File: src/rtl/sched_epoch_ctrl.sv
// sched_epoch_ctrl: epoch sequencer for the fixed-length switch scheduler.
// Snapshots voq_empty and pulses sched_en once per epoch, captures
// per-ingress grants and times each in-flight packet.
// Ports: clk, reset (async, high), enable, voq_empty[15:0],
//   sched_sel_en[3:0], sched_sel[7:0] -> sched_en, voq_empty_snap[15:0],
//   is_busy[3:0], busy_voq_num[7:0], xmit_en[3:0];
//   stats_clr -> grant_cnt[63:0] (built only with SCHED_EPOCH_STATS_EN).
module sched_epoch_ctrl #(
  parameter int PKT_CYCLES   = 16,
  parameter int EPOCH_CYCLES = 8
) (
  input  logic        clk,
  input  logic        reset,
  input  logic        enable,
  input  logic [15:0] voq_empty,
  input  logic [3:0]  sched_sel_en,
  input  logic [7:0]  sched_sel,
  output logic        sched_en,
  output logic [15:0] voq_empty_snap,
  output logic [3:0]  is_busy,
  output logic [7:0]  busy_voq_num,
  output logic [3:0]  xmit_en,
  input  logic        stats_clr,
  output logic [63:0] grant_cnt
);

  localparam int EW = $clog2(EPOCH_CYCLES);
  localparam int RW = (PKT_CYCLES > 1) ? $clog2(PKT_CYCLES) : 1;
  localparam logic [EW-1:0] EP_LAST  = EW'(EPOCH_CYCLES - 1);
  localparam logic [RW-1:0] REM_LOAD = RW'(PKT_CYCLES - 1);

  logic [EW-1:0] ep;
  logic [RW-1:0] rem [4];
  logic [3:0]    load;

  // ep=0 is the parked/snapshot slot; leaving it starts an epoch,
  // so sched_en is registered high exactly while ep=1.
  always_ff @(posedge clk or posedge reset) begin
    if (reset) begin
      ep             <= '0;
      sched_en       <= 1'b0;
      voq_empty_snap <= '0;
    end else begin
      sched_en <= 1'b0;
      if (ep == '0) begin
        if (enable) begin
          voq_empty_snap <= voq_empty;
          sched_en       <= 1'b1;
          ep             <= EW'(1);
        end
      end else if (ep == EP_LAST) begin
        ep <= '0;
      end else begin
        ep <= ep + EW'(1);
      end
    end
  end

  // A grant starts a new packet unless the port is mid-packet;
  // a grant landing on the last busy cycle chains with no gap.
  always_comb begin
    load = '0;
    for (int i = 0; i < 4; i++)
      load[i] = sched_sel_en[i] & (~is_busy[i] | (rem[i] == '0));
  end

  always_ff @(posedge clk or posedge reset) begin
    if (reset) begin
      is_busy      <= '0;
      busy_voq_num <= '0;
      for (int i = 0; i < 4; i++) rem[i] <= '0;
    end else begin
      for (int i = 0; i < 4; i++) begin
        if (load[i]) begin
          is_busy[i]          <= 1'b1;
          busy_voq_num[2*i+:2] <= sched_sel[2*i+:2];
          rem[i]              <= REM_LOAD;
        end else if (is_busy[i]) begin
          if (rem[i] != '0) rem[i] <= rem[i] - RW'(1);
          else              is_busy[i] <= 1'b0;
        end
      end
    end
  end

  assign xmit_en = is_busy;

`ifdef SCHED_EPOCH_STATS_EN
  logic [15:0] cnt [4];

  always_ff @(posedge clk or posedge reset) begin
    if (reset) begin
      for (int i = 0; i < 4; i++) cnt[i] <= '0;
    end else if (stats_clr) begin
      for (int i = 0; i < 4; i++) cnt[i] <= '0;
    end else begin
      for (int i = 0; i < 4; i++)
        if (load[i] && cnt[i] != 16'hFFFF) cnt[i] <= cnt[i] + 16'd1;
    end
  end

  assign grant_cnt = {cnt[3], cnt[2], cnt[1], cnt[0]};
`else
  logic stats_clr_unused;
  assign stats_clr_unused = stats_clr;
  assign grant_cnt = '0;
`endif

endmodule

File: config.mk
export PLATFORM = ihp-sg13g2
export DESIGN_NAME = sched_epoch_ctrl
export DESIGN_NICKNAME = d
export VERILOG_FILES = /design/src/rtl/sched_epoch_ctrl.sv
export SDC_FILE = /design/constraint.sdc
export NUM_CORES = 1
export LEC_CHECK = 0
export ABC_AREA = 1
export BUFFER_PORTS_ARGS = -buffer_cell sg13g2_buf_2
export CAP_MARGIN = 20
export CORE_ASPECT_RATIO = 1.25
export CORE_MARGIN = 30
export CORE_UTILIZATION = 40
export CTS_CLUSTER_DIAMETER = 100
export DETAILED_ROUTE_END_ITERATION = 8
export PLACE_DENSITY = 0.69
export SYNTH_ARGS = -nofsm -noshare
export SYNTH_HDL_FRONTEND = slang
export SYNTH_SLANG_ARGS = --single-unit
File: constraint.sdc
create_clock -name clk -period 1.2 [get_ports clk]
set_input_delay 0.06 -clock clk [delete_from_list [all_inputs] [get_ports clk]]
set_output_delay 0.06 -clock clk [all_outputs]
set_load 0.1 [all_outputs]
Word-level counts from Yosys, hierarchy flattened
Index checks and enable logic that the tools add are counted.

Flip-flop bits (word level): 48. Bits of input ports: 32. Output and inout port bits: 97. Logic and storage cells: 82.

Add/sub/neg operators: 5. Equality and inequality tests: 2. Mux-type cells: 29. Bitwise operators: 12. Reduce and logical (&&, ||, !) cells: 22.

Operators by type and width (number): $mux 4 (12); $logic_not 4->1 (4); $reduce_bool 2->1 (8); $reduce_bool 4->1 (4); $sub 4x1->4 const B (4); $mux 1 (14); $reduce_and 2->1 (5); $mux 3 (3); $and 1x1->1 (4); $not 1->1 (4); $or 1x1->1 (4); $add 3x1->3 const B (1); $eq 3x3->1 const B (1); $logic_not 3->1 (1); $ne 2x2->1 const B (1).

Depth between registers and ports, before layout
Gate-level depths: netlist (run 1).

Depth in word-level cells: 5. Mapped depth: 8. Gate-level depth less buffers: 8.

Worst setup path after synthesis (run 1)
Ideal clock, no wire load.

Path type: flip-flop to flip-flop. From: register is_busy[1]. To: register busy_voq_num[2]. Setup time: 0.129 ns. Arrival time: 0.865 ns. Data required time: 1.071 ns. Path slack: 0.205 ns. Cell stages (with the launch flop): 5. Buffers on the path: 0. Period minus slack after synthesis: 0.995 ns. Cell sequence: dfrbpq_1 nand2_1 nand2_2 nand2_1 o21ai_1.

Cells in the longest elaborated chain, start to end: 3.

RTL lines: start, declared (line 20) `output logic [3:0] is_busy,`; start signal, assigned (line 69) `is_busy <= '0;`; start signal, assigned by index (line 75) `is_busy[i] <= 1'b1;`; start signal, assigned by index (line 80) `else is_busy[i] <= 1'b0;`; $not 1->1 (line 64) `load[i] = sched_sel_en[i] & (~is_busy[i] | (rem[i] == '0));`; $or 1x1->1 (line 64); $and 1x1->1 (line 64); end signal, assigned by index (line 76) `busy_voq_num[2*i+:2] <= sched_sel[2*i+:2];`; end, declared (line 21) `output logic [7:0] busy_voq_num,`.

No other way between the ends. A chain may end at the register's enable or synchronous reset.

Worst setup path after layout (run 1)
From: register ep[0]. To: register voq_empty_snap[4].

Cells in the longest elaborated chain, start to end: 2.

RTL lines: start, declared (line 32) `logic [EW-1:0] ep;`; start signal, assigned (line 54) `ep <= ep + EW'(1);`; $logic_not 3->1 (line 45) `if (ep == '0) begin`; $reduce_and 2->1 (no line); end signal, assigned (line 47) `voq_empty_snap <= voq_empty;`; end, declared (line 19) `output logic [15:0] voq_empty_snap,`.

No other way between the ends.

==> results.md, run 1 <==
* H-tree levels at 3
* Most frequent cells in the layout: tielo, buf_2, dfrbpq_1
* Max-cap violations at 0
* Buffers on Ports at 63
* Global-route wire length before repair at about 13,000 um
* Die Span Y at around 170 um
* Worst Path Arrival at approximately 1000 ps
* Max transition margin at about nine tenths
* CP Class: flip-flop to flip-flop
* Syn. warnings at 1
* Clk Latency, worst-skew pair at about 230 ps
* Tcrit/Tclk final at just under 80%
* DR top layer: Metal4
* Num Clock Sinks at 48
* Syn Area/Cell at approximately 17 um2
* Die area at 26,400 um2
* Global-route usage over all layers at a little under 5%
* Clk root buf: buf_4
* Switching share of power at between 40% and 50%
* Vias in the first global route at between 1,500 and 2,000
* CORE AREA at 10,300 um2
* Cell Rows at 30
* Logic pwr share at between 40% and 50%
* I/O Pins at ~130
* Horiz. Die Dim at 152 um
* Final hold viol count at 0
* Setup TNS at 0 ps
* Critical Path RT at between 1000 and 1500 ps
* Pre-antenna DRT Iters at 4
* Post-CTS sizing at 0
* Final instance area at a little over 5000 um2
* GRT overflow at 0
* # diodes at 0
* Worst-case clock skew at ~4.4 ps
* DRC at 0
* Crit end category: flip-flop
* Sequential power share at about 46%
* Maximum VDD drop at roughly 12,000 uV
* Placed cells at 318
* Worst slack at placement at approximately 270 ps
* Post-layout min period at between 900 and 1000 ps
* Iter 0 DRT Violations at 57
* Metal2 Routed Length at between 5000 and 6000 um
* Synth Instances at roughly 250
* CTS Buf Count at 9
* Setup Fix Bufs, Post-CTS at 0
* Largest net degree at the start of global routing at 9
* Synth Register Bits at 48
* Metal4 wire len at approximately 25 um
* Worst Max-Slew Pin Slew at approximately 230 ps
* Clock power share at 7.8%
* Placed Area at ~4800 um2
* Pins over their fanout limit at 0
* Largest cells by area after synthesis: dfrbpq_1, buf_1, nand2_1
* CTS max path bufs at 2
* ANT nets after route at 0
* Max FO, Critical Path at 8
* Cell Pwr Density at 1460 nW/um2
* Status: finished clean
* Mapped cell area at 4190 um2
* Pint at between 4000 and 5000 uW
* Final setup vio count at 0
* Share of post-route cells with drive strength above 1 at 28.1%
* Final worst slack at roughly 270 ps
* CTS tree: done
* Yosys cell types at 22
* Routed via count divided by cell count at approximately 4.5
* Final wirelength at 9410 um
* Area delta synth->final at 23.6%
* Lkg Pwr at between 0.3 and 0.4 uW
* Leading area contributor after synthesis: dfrbpq_1
* Clk pin slew, worst setup/hold paths at about 40 ps
* Achievable Freq at 1.08 GHz
* # Taps at 0
* Wire length per cell at around 27 um
* GPL Wtd Cong at roughly 0.61
* Unrepaired setup endpoints after global routing: no
* Routed length on Metal3 at approximately 4300 um
* Cell Count, Final, Fillers Out at between 300 and 400
* CP startpoint kind: flip-flop
* Post-DP HPWL at 7820 um
* Yosys top cell area share at a little under three fifths
* Sequential-to-total area share from yosys stat at between 50% and 60%
* Sw Pwr at 3220 uW
* Via count at 1,544
* Final nets at ~380
* Initial Utilization at 40.5%
* Pins Over Slew Limit at 0
* Initial antenna violation count at 0
* Type of the worst min-delay path: primary input to flip-flop
[synth_stat cells (all sizes together)]
library cell	count
tielo	1
buf	70
mux2	16
a21oi	2
xnor2	3
nand2b	8
nand3b	1
nand3	8
nor3	2
nand2	39
o21ai	19
inv	25
nor2	10
dfrbpq	48
xor2	1
[layer usage]
layer	up-vias	track usage, %
Metal5	-	0
Metal4	0	0
Metal3	6	7.75
Metal2	653	12.3
Metal1	885	-
[kinds of logic (layout without fill, tap and decap cells)]
family	count (synthesis)	after routing	synth area share [%]
multiplexers	16	16	7.23
flip-flops	48	48	56.1
other	1	64	0.173
AO/OA/AOI/OAI	21	21	4.55
buffers and inverters	95	124	16.7
AND/OR/NAND/NOR	68	68	13.8
XOR/XNOR	4	4	1.39
[power groups by stage]
stage / registers [uW] / clock network [uW] / logic [uW]
2_1_floorplan: 4920 / 0 / 1470
3_3_place_gp: 3510 / 0 / 3380
3_5_place_dp: 3530 / 0 / 3430
4_1_cts: 3510 / 618 / 3450
5_1_grt: 3570 / 670 / 3650
6_report: 3500 / 591 / 3450
[state kept, by name, indices dropped and copies added, names as in the netlist]
register        count
busy_voq_num        8
voq_empty_snap     16
rem                16
is_busy             4
ep                  3
sched_en            1
[worst max-delay path, cell delays in order, from the launching register on]
cell and delay, ps:
dfrbpq_1 210, nor3_2 130, nand2_2 180, buf_4 150, mux2_1 140
[layout make-up]
| cell class | instances | area (um2) |
|---|---|---|
| Sequential cell | 48 | 2350 |
| Fill cell | 597 | 5170 |
| Timing Repair Buffer | 90 | 962 |
| Multi-Input combinational cell | 109 | 1130 |
| Tie cell | 64 | 464 |
| Inverter | 25 | 138 |
| Clock buffer | 9 | 131 |
[final timing paths]
| check | start | end | slack (ps) | depth (start not counted) |
|---|---|---|---|---|
| max in group asynchronous | reset | is_busy[0] | 680 | 4 |
| setup reg to reg | ep[0] | voq_empty_snap[4] | 270 | 4 |
| setup / recovery | ep[0] | voq_empty_snap[4] | 270 | 4 |
| hold / removal | voq_empty[2] | voq_empty_snap[2] | 20 | 2 |
| hold reg to reg | busy_voq_num[0] | busy_voq_num[0] | 290 | 2 |
| min in group asynchronous | reset | voq_empty_snap[8] | 200 | 2 |
[stage by stage]
| stage | hold slack, ps | util [%] | power, uW |
|---|---|---|---|
| finish | 22.0 | 50.1 | 7530 |
| global route | 0.592 | 50.1 | 7890 |
| CTS | 0.455 | 48.8 | 7580 |
| detailed placement | 241 | 45.9 | 6960 |
| global placement | 236 | 45.9 | 6890 |
| floorplan | 157 | - | 6390 |
[repair_timing]
action,CTS,global route
setup endpoints to repair,0,0
hold buffers,10,8
hold endpoints to repair,10,8
(Power assumes the default switching activity.)
==> inputs of run 2 (changes only) <==
--- a/config.mk
+++ b/config.mk
@@ -5,7 +5,7 @@
 export SDC_FILE = /design/constraint.sdc
 export NUM_CORES = 1
 export LEC_CHECK = 0
-export ABC_AREA = 1
+export ABC_AREA = 0
 export BUFFER_PORTS_ARGS = -buffer_cell sg13g2_buf_2
 export CAP_MARGIN = 20
 export CORE_ASPECT_RATIO = 1.25
@@ -13,7 +13,7 @@
 export CORE_UTILIZATION = 40
 export CTS_CLUSTER_DIAMETER = 100
 export DETAILED_ROUTE_END_ITERATION = 8
-export PLACE_DENSITY = 0.69
+export PLACE_DENSITY = 0.71
 export SYNTH_ARGS = -nofsm -noshare
 export SYNTH_HDL_FRONTEND = slang
 export SYNTH_SLANG_ARGS = --single-unit
==> constraint.sdc (replaced) <==
create_clock -name clk -period 0.8 [get_ports clk]
set_input_delay 0.04 -clock clk [delete_from_list [all_inputs] [get_ports clk]]
set_output_delay 0.04 -clock clk [all_outputs]
set_load 0.1 [all_outputs]
==> run 2 against run 1 <==
Net effect:
- the run now ends with negative setup slack unresolved
- cell area is 14% higher
- total power is 64% higher
- combinational power increased by 77%
- clock skew up 1.3 ps
- non-clock buffer count grew 41
- register-to-register slack worse by 280 ps
- sequential power rose by 50%
- worst setup slack got worse by 280 ps
- critical path depth grew 1
- die area increased by 0.87%
- critical path type unchanged
- largest cell class unchanged
- highest routed layer unchanged
==> results.md, run 2 <==
* H-tree levels at 3
* Largest net degree at the start of global routing at 9
* Routed via count divided by cell count at between 4 and 5
* Final instance area at between 5000 and 6000 um2
* # diodes at 0
* Lkg Pwr at ~0.33 uW
* Compound-cell area share of the yosys netlist at 8.88%
* Via count at between 1,500 and 2,000
* Sequential-to-total area share from yosys stat at approximately 55%
* Biggest regs: rem: 16 flops, voq_empty_snap: 16 flops, busy_voq_num: 8 flops
* Final nets at ~410
* Max-cap violations at 0
* Clk root buf: buf_4
* Clk Latency, worst-skew pair at roughly 230 ps
* Metal4 wire len at about 4 um
* Most frequent cells in the layout: tielo, buf_2, dfrbpq_1
* Yosys cell types at 23
* Multiplexer area fraction after synthesis at 10.7%
* Iter 0 DRT Violations at 89
* Routed length on Metal3 at 5320 um
* Type of the worst min-delay path: primary input to flip-flop
* Final worst slack at -8.49 ps
* Hold WS at ~18 ps
* I/O Pins at roughly 130
* Setup TNS at -25.4 ps
* Horiz. Die Dim at between 150 and 200 um
* Placed Area at approximately 5100 um2
* Mapped cell area at around 4200 um2
* # Taps at 0
* DRC at 0
* Pins over their fanout limit at 0
* Top post-synthesis cells by count: buf_1, dfrbpq_1, mux2_1
* Worst Path Arrival at approximately 920 ps
* Maximum VDD drop at approximately 10,000 uV
* CP Class: flip-flop to flip-flop
* Metal2 Routed Length at around 5200 um
* XOR/XNOR Fraction of Synth Area at between 1 and 1.5%
* Largest cells by area after synthesis: dfrbpq_1, buf_1, mux2_1
* Unrepaired setup endpoints after global routing: yes
* Most common cell after layout, fill and taps aside: tielo
* Synth Register Bits at 48
* Num Clock Sinks at 48
* Vias in the first global route at 1,983
* Initial antenna violation count at 0
* Largest family of logic cells by synthesized area: buffers and inverters
* Area delta synth->final at 39.0%
* Share of post-route cells with drive strength above 1 at a little over a quarter
* Worst Max-Slew Pin Slew at 228 ps
* CTS tree: done
* Final setup vio count at 4
* Worst slack at placement at -49.2 ps
* ANT nets after route at 0
* CTS Buf Count at 9
* Initial Utilization at between 40% and 50%
* Die Span Y at 175 um
* Tcrit/Tclk final at 101%
* Syn. warnings at 1
* CTS max path bufs at 2
* Syn Area/Cell at 17.3 um2
* Die area at 26,700 um2
* Final hold viol count at 0
* Pre-antenna DRT Iters at 4
* Wire length per cell at ~28 um
* Global-route usage over all layers at roughly 5.3%
* Cell Rows at 30
* Final Util at 56.8%
* Critical Path RT at slightly above 900 ps
* Leading cell type by number of instances after synthesis: buf_1
* Status: finished, violations left
* Max FO, Critical Path at 4
* CP startpoint kind: flip-flop
* GPL Wtd Cong at approximately 0.61
* Worst-case clock skew at 5.69 ps
* Post-layout min period at 808 ps
* Cell Pwr Density at around 2100 nW/um2
* GRT overflow at 0
* Top FF cell, synth: dfrbpq_1
* Simple-gate share of the synthesized area at around a tenth
* CORE AREA at between 10,000 and 15,000 um2
* Crit end category: flip-flop
* Buffers on Ports at 63
* Yosys top cell area share at 55.4%
* Achievable Freq at 1.24 GHz
* Clk pin slew, worst setup/hold paths at ~50 ps
* Max transition margin at 90.9%
* Pins Over Slew Limit at 0
* Failing checks: negative setup slack
* Global-route wire length before repair at roughly 15,000 um
* Final wirelength at approximately 11,000 um
* Post-DP HPWL at 8350 um
* Leading area contributor after synthesis: dfrbpq_1
* Synth Instances at between 200 and 250
## run 2: cell types whose count changed after synthesis, moves of 8 or more
cell	before	now
a21oi_1	2	14
inv_1	24	14
mux2_1	9	25
nand2_1	30	5
nand2_2	9	0
nand3_1	8	0
## run 2: kinds of logic after synthesis
logic type,after synthesis
compound gates,40
xor+xnor,3
buf+inv,84
flops,48
mux,25
other cells,1
simple gates,44
## run 2: final timing paths
| kind | start | to | slack [ps] | cells past startpoint |
|---|---|---|---|---|
| setup / recovery | ep[1] | voq_empty_snap[11] | -8 | 5 |
| hold / removal | sched_sel_en[2] | is_busy[2] | 20 | 3 |
| setup reg to reg | ep[1] | voq_empty_snap[11] | -8 | 5 |
| hold reg to reg | voq_empty_snap[6] | voq_empty_snap[6] | 320 | 1 |
| max in group asynchronous | reset | voq_empty_snap[12] | 420 | 4 |
| min in group asynchronous | reset | rem[6] | 180 | 3 |
## run 2: worst max-delay path: stages, from the launching register on
cell and delay, ps:
dfrbpq_1 190, nor2_2 60, nand3b_1 100, buf_4 120, buf_8 90, mux2_1 130
## run 2: area by class of cell
cell class                      instances  area (um2)
Clock buffer                           13         160
Tie cell                               64         464
Multi-Input combinational cell        112        1330
Fill cell                             533        4490
Inverter                               14        85.3
Timing Repair Buffer                  131        1500
Sequential cell                        48        2370
## run 2: metal layers
layer | up-vias | GRT usage, % | part of all wire (%)
Metal1 | 1010 | - | -
Metal4 | 0 | 0 | 0.038
Metal5 | - | 0 | 0
Metal2 | 818 | 12.1 | 49
Metal3 | 2 | 9.42 | 51
## run 2: through the flow
step | total power (uW) | std cells
after floorplan | 9760 | 308
after global placement | 10800 | 340
after detailed placement | 10900 | 340
after CTS | 12100 | 376
after global routing | 12900 | 382
final | 12300 | 382
## run 2: repair_timing
action                                  4_1_cts  5_1_grt
endpoints found under the setup margin       27       28
hold endpoints to repair                     21        4
pin swaps                                     5        7
gates resized for setup                      13       19
setup buffers                                 2        2
hold buffers                                 21        4
## run 2: where the power goes
part | switching, uW | internal (uW)
clock | 509 | 470
sequential | 417 | 4850
combinational | 4270 | 1820
total | 5200 | 7140
==> inputs of run 3 (changes only) <==
--- a/config.mk
+++ b/config.mk
@@ -13,7 +13,7 @@
 export CORE_UTILIZATION = 40
 export CTS_CLUSTER_DIAMETER = 100
 export DETAILED_ROUTE_END_ITERATION = 8
-export PLACE_DENSITY = 0.71
+export PLACE_DENSITY = 0.69
 export SYNTH_ARGS = -nofsm -noshare
 export SYNTH_HDL_FRONTEND = slang
 export SYNTH_SLANG_ARGS = --single-unit
==> constraint.sdc (replaced) <==
create_clock -name clk -period 0.85 [get_ports clk]
set_input_delay 0.0425 -clock clk [delete_from_list [all_inputs] [get_ports clk]]
set_output_delay 0.0425 -clock clk [all_outputs]
set_load 0.1 [all_outputs]
==> run 3 against run 2 <==
Net effect:
- largest cell class unchanged
- sequential power decreased by 5.7%
- maximum frequency shrank 0.93%
- clock power decreased by 6.1%
- the run now ends clean
- total power is 8.5% lower
- clock skew down 2.8 ps
- worst hold slack gained 6.4 ps
- via count is 1.7% lower
==> results.md, run 3 (synthesized netlist as in run 2, its figures left out) <==
* Pins Over Slew Limit at 0
* Final nets at 400
* Max FO, Critical Path at 5
* GRT overflow at 0
* Hold WS at about 24 ps
* CTS tree: done
* Die Span Y at approximately 180 um
* Vias in the first global route at 1,973
* Pint at ~6500 uW
* Biggest regs: rem: 16 flops, voq_empty_snap: 16 flops, busy_voq_num: 8 flops
* Final instance area at 5650 um2
* Placed Area at around 5000 um2
* Tcrit/Tclk final at between 90% and 100%
* Clk root buf: buf_4
* Die area at ~27,000 um2
* Final hold viol count at 0
* Sw Pwr at between 4000 and 5000 uW
* H-tree levels at 3
* Horiz. Die Dim at approximately 150 um
* Achievable Freq at between 1 and 1.5 GHz
* Status: finished clean
* Cell Count, Final, Fillers Out at 370
* CP delay by family, top: simple AND/OR/NAND/NOR gates
* Worst Path Arrival at around 930 ps
* Max-cap violations at 0
* Critical Path RT at 960 ps
* Final setup vio count at 0
* Final worst slack at between 30 and 40 ps
* Post-DP HPWL at about 8400 um
* # Taps at 0
* Crit end category: flip-flop
* Overall power at approximately 11,000 uW
* Clk Latency, worst-skew pair at 230 ps
* Cells along the critical path: nor2_2 > nand3b_1 > buf_2 > mux2_1
* Lkg Pwr at about 0.34 uW
* Cell Rows at 30
* Area delta synth->final at 32.9%
* Critical-path top delay cell: dfrbpq_2
* CTS Buf Count at 9
* I/O Pins at about 130
* Initial Utilization at 40.9%
* Worst slack at placement at between 3 and 4 ps
* Largest net degree at the start of global routing at 9
* Routed via count divided by cell count at between 4 and 5
* Worst-case clock skew at between 2 and 3 ps
* Max transition margin at between 90% and 100%
* GPL Wtd Cong at 0.602
* Logic pwr share at between 40 and 50%
* Clock power share at just over 8%
* Placed cells at around 330
* CTS max path bufs at 2
* Clk pin slew, worst setup/hold paths at about 50 ps
* Global-route wire length before repair at roughly 15,000 um
* ANT nets after route at 0
* CP startpoint kind: flip-flop
* Buffers on Ports at between 60 and 70
* Via count at about 1,800
* Max incr delay on CP at 200 ps
* Switching share of power at 42.8%
* Most frequent cells in the layout: buf_2, tielo, dfrbpq_1
* Initial antenna violation count at 0
* Global-route usage over all layers at ~5%
* Post-layout min period at 816 ps
* Maximum VDD drop at 10,700 uV
* Sequential power share at about 44%
* CORE AREA at a little over 10,000 um2
* Most common cell after layout, fill and taps aside: buf_2
* Num Clock Sinks at 48
* Final wirelength at roughly 11,000 um
* Share of post-route cells with drive strength above 1 at between 20% and 30%
* Pins over their fanout limit at 0
* Iter 0 DRT Violations at between 60 and 70
* Cell Pwr Density at ~2000 nW/um2
* # diodes at 0
* DRC at 0
* Pre-antenna DRT Iters at 4
* Type of the worst min-delay path: primary input to flip-flop
* CP Class: flip-flop to flip-flop
* Worst Max-Slew Pin Slew at 228 ps
* Crit path buf inv count at 1
* Wire length per cell at between 20 and 30 um
[run 3: cell count changes in the layout (fill, tap and decap cells not counted), moves of 2 or more]
| cell | before | now |
|---|---|---|
| dfrbpq_2 | 8 | 6 |
| buf_1 | 34 | 27 |
| buf_8 | 9 | 2 |
| nor4_2 | 4 | 2 |
| dfrbpq_1 | 40 | 42 |
| buf_2 | 63 | 66 |
| nor4_1 | 3 | 5 |
[run 3: stage by stage]
| step | utilization (%) | TNS, ps |
|---|---|---|
| 4_1_cts | 52.5 | -34.9 |
| 2_1_floorplan | - | -166 |
| 3_3_place_gp | 48.0 | 0 |
| 5_1_grt | 54.3 | -210 |
| 3_5_place_dp | 48.0 | 0 |
| 6_report | 54.3 | 0 |
[run 3: power groups by stage]
stage / Clock, uW / Combinational [uW] / Sequential (uW)
finish: 919 / 5410 / 4960
global route: 1020 / 5700 / 5050
CTS: 946 / 5330 / 4940
detailed placement: 0 / 5250 / 4970
global placement: 0 / 5180 / 4950
floorplan: 0 / 2030 / 7160
[run 3: per-layer routing]
metal / wire (um) / global-route usage [%]
Metal4: 48 / 0
Metal5: 0 / 0
Metal3: 5290 / 9.12
Metal2: 5220 / 11.8
[run 3: path summary, 6_finish.rpt]
check                                start           endpoint  slack (ps)  depth (start not counted)
setup / recovery                     ep[1]  voq_empty_snap[8]          30                          4
min in group asynchronous            reset  voq_empty_snap[5]         100                          2
hold / removal             sched_sel_en[0]         is_busy[0]          20                          2
max in group asynchronous            reset  voq_empty_snap[4]         490                          3
hold reg to reg                      ep[0]              ep[0]         290                          1
setup reg to reg                     ep[1]  voq_empty_snap[8]          30                          4
[run 3: what timing repair did]
| action | CTS | global route |
|---|---|---|
| pin swaps | 0 | 3 |
| hold buffers | 18 | 7 |
| setup buffers | 0 | 3 |
| resized for setup | 3 | 9 |
| endpoints found under the setup margin | 3 | 26 |
| endpoints found under the hold margin | 18 | 7 |
[run 3: final cells by class]
class	count	area, um2
fill	564	4750
timing repair buffer	119	1260
clock buffer	13	160
multi-input combinational	112	1310
tie	64	464
sequential	48	2360
inverter	14	85.3
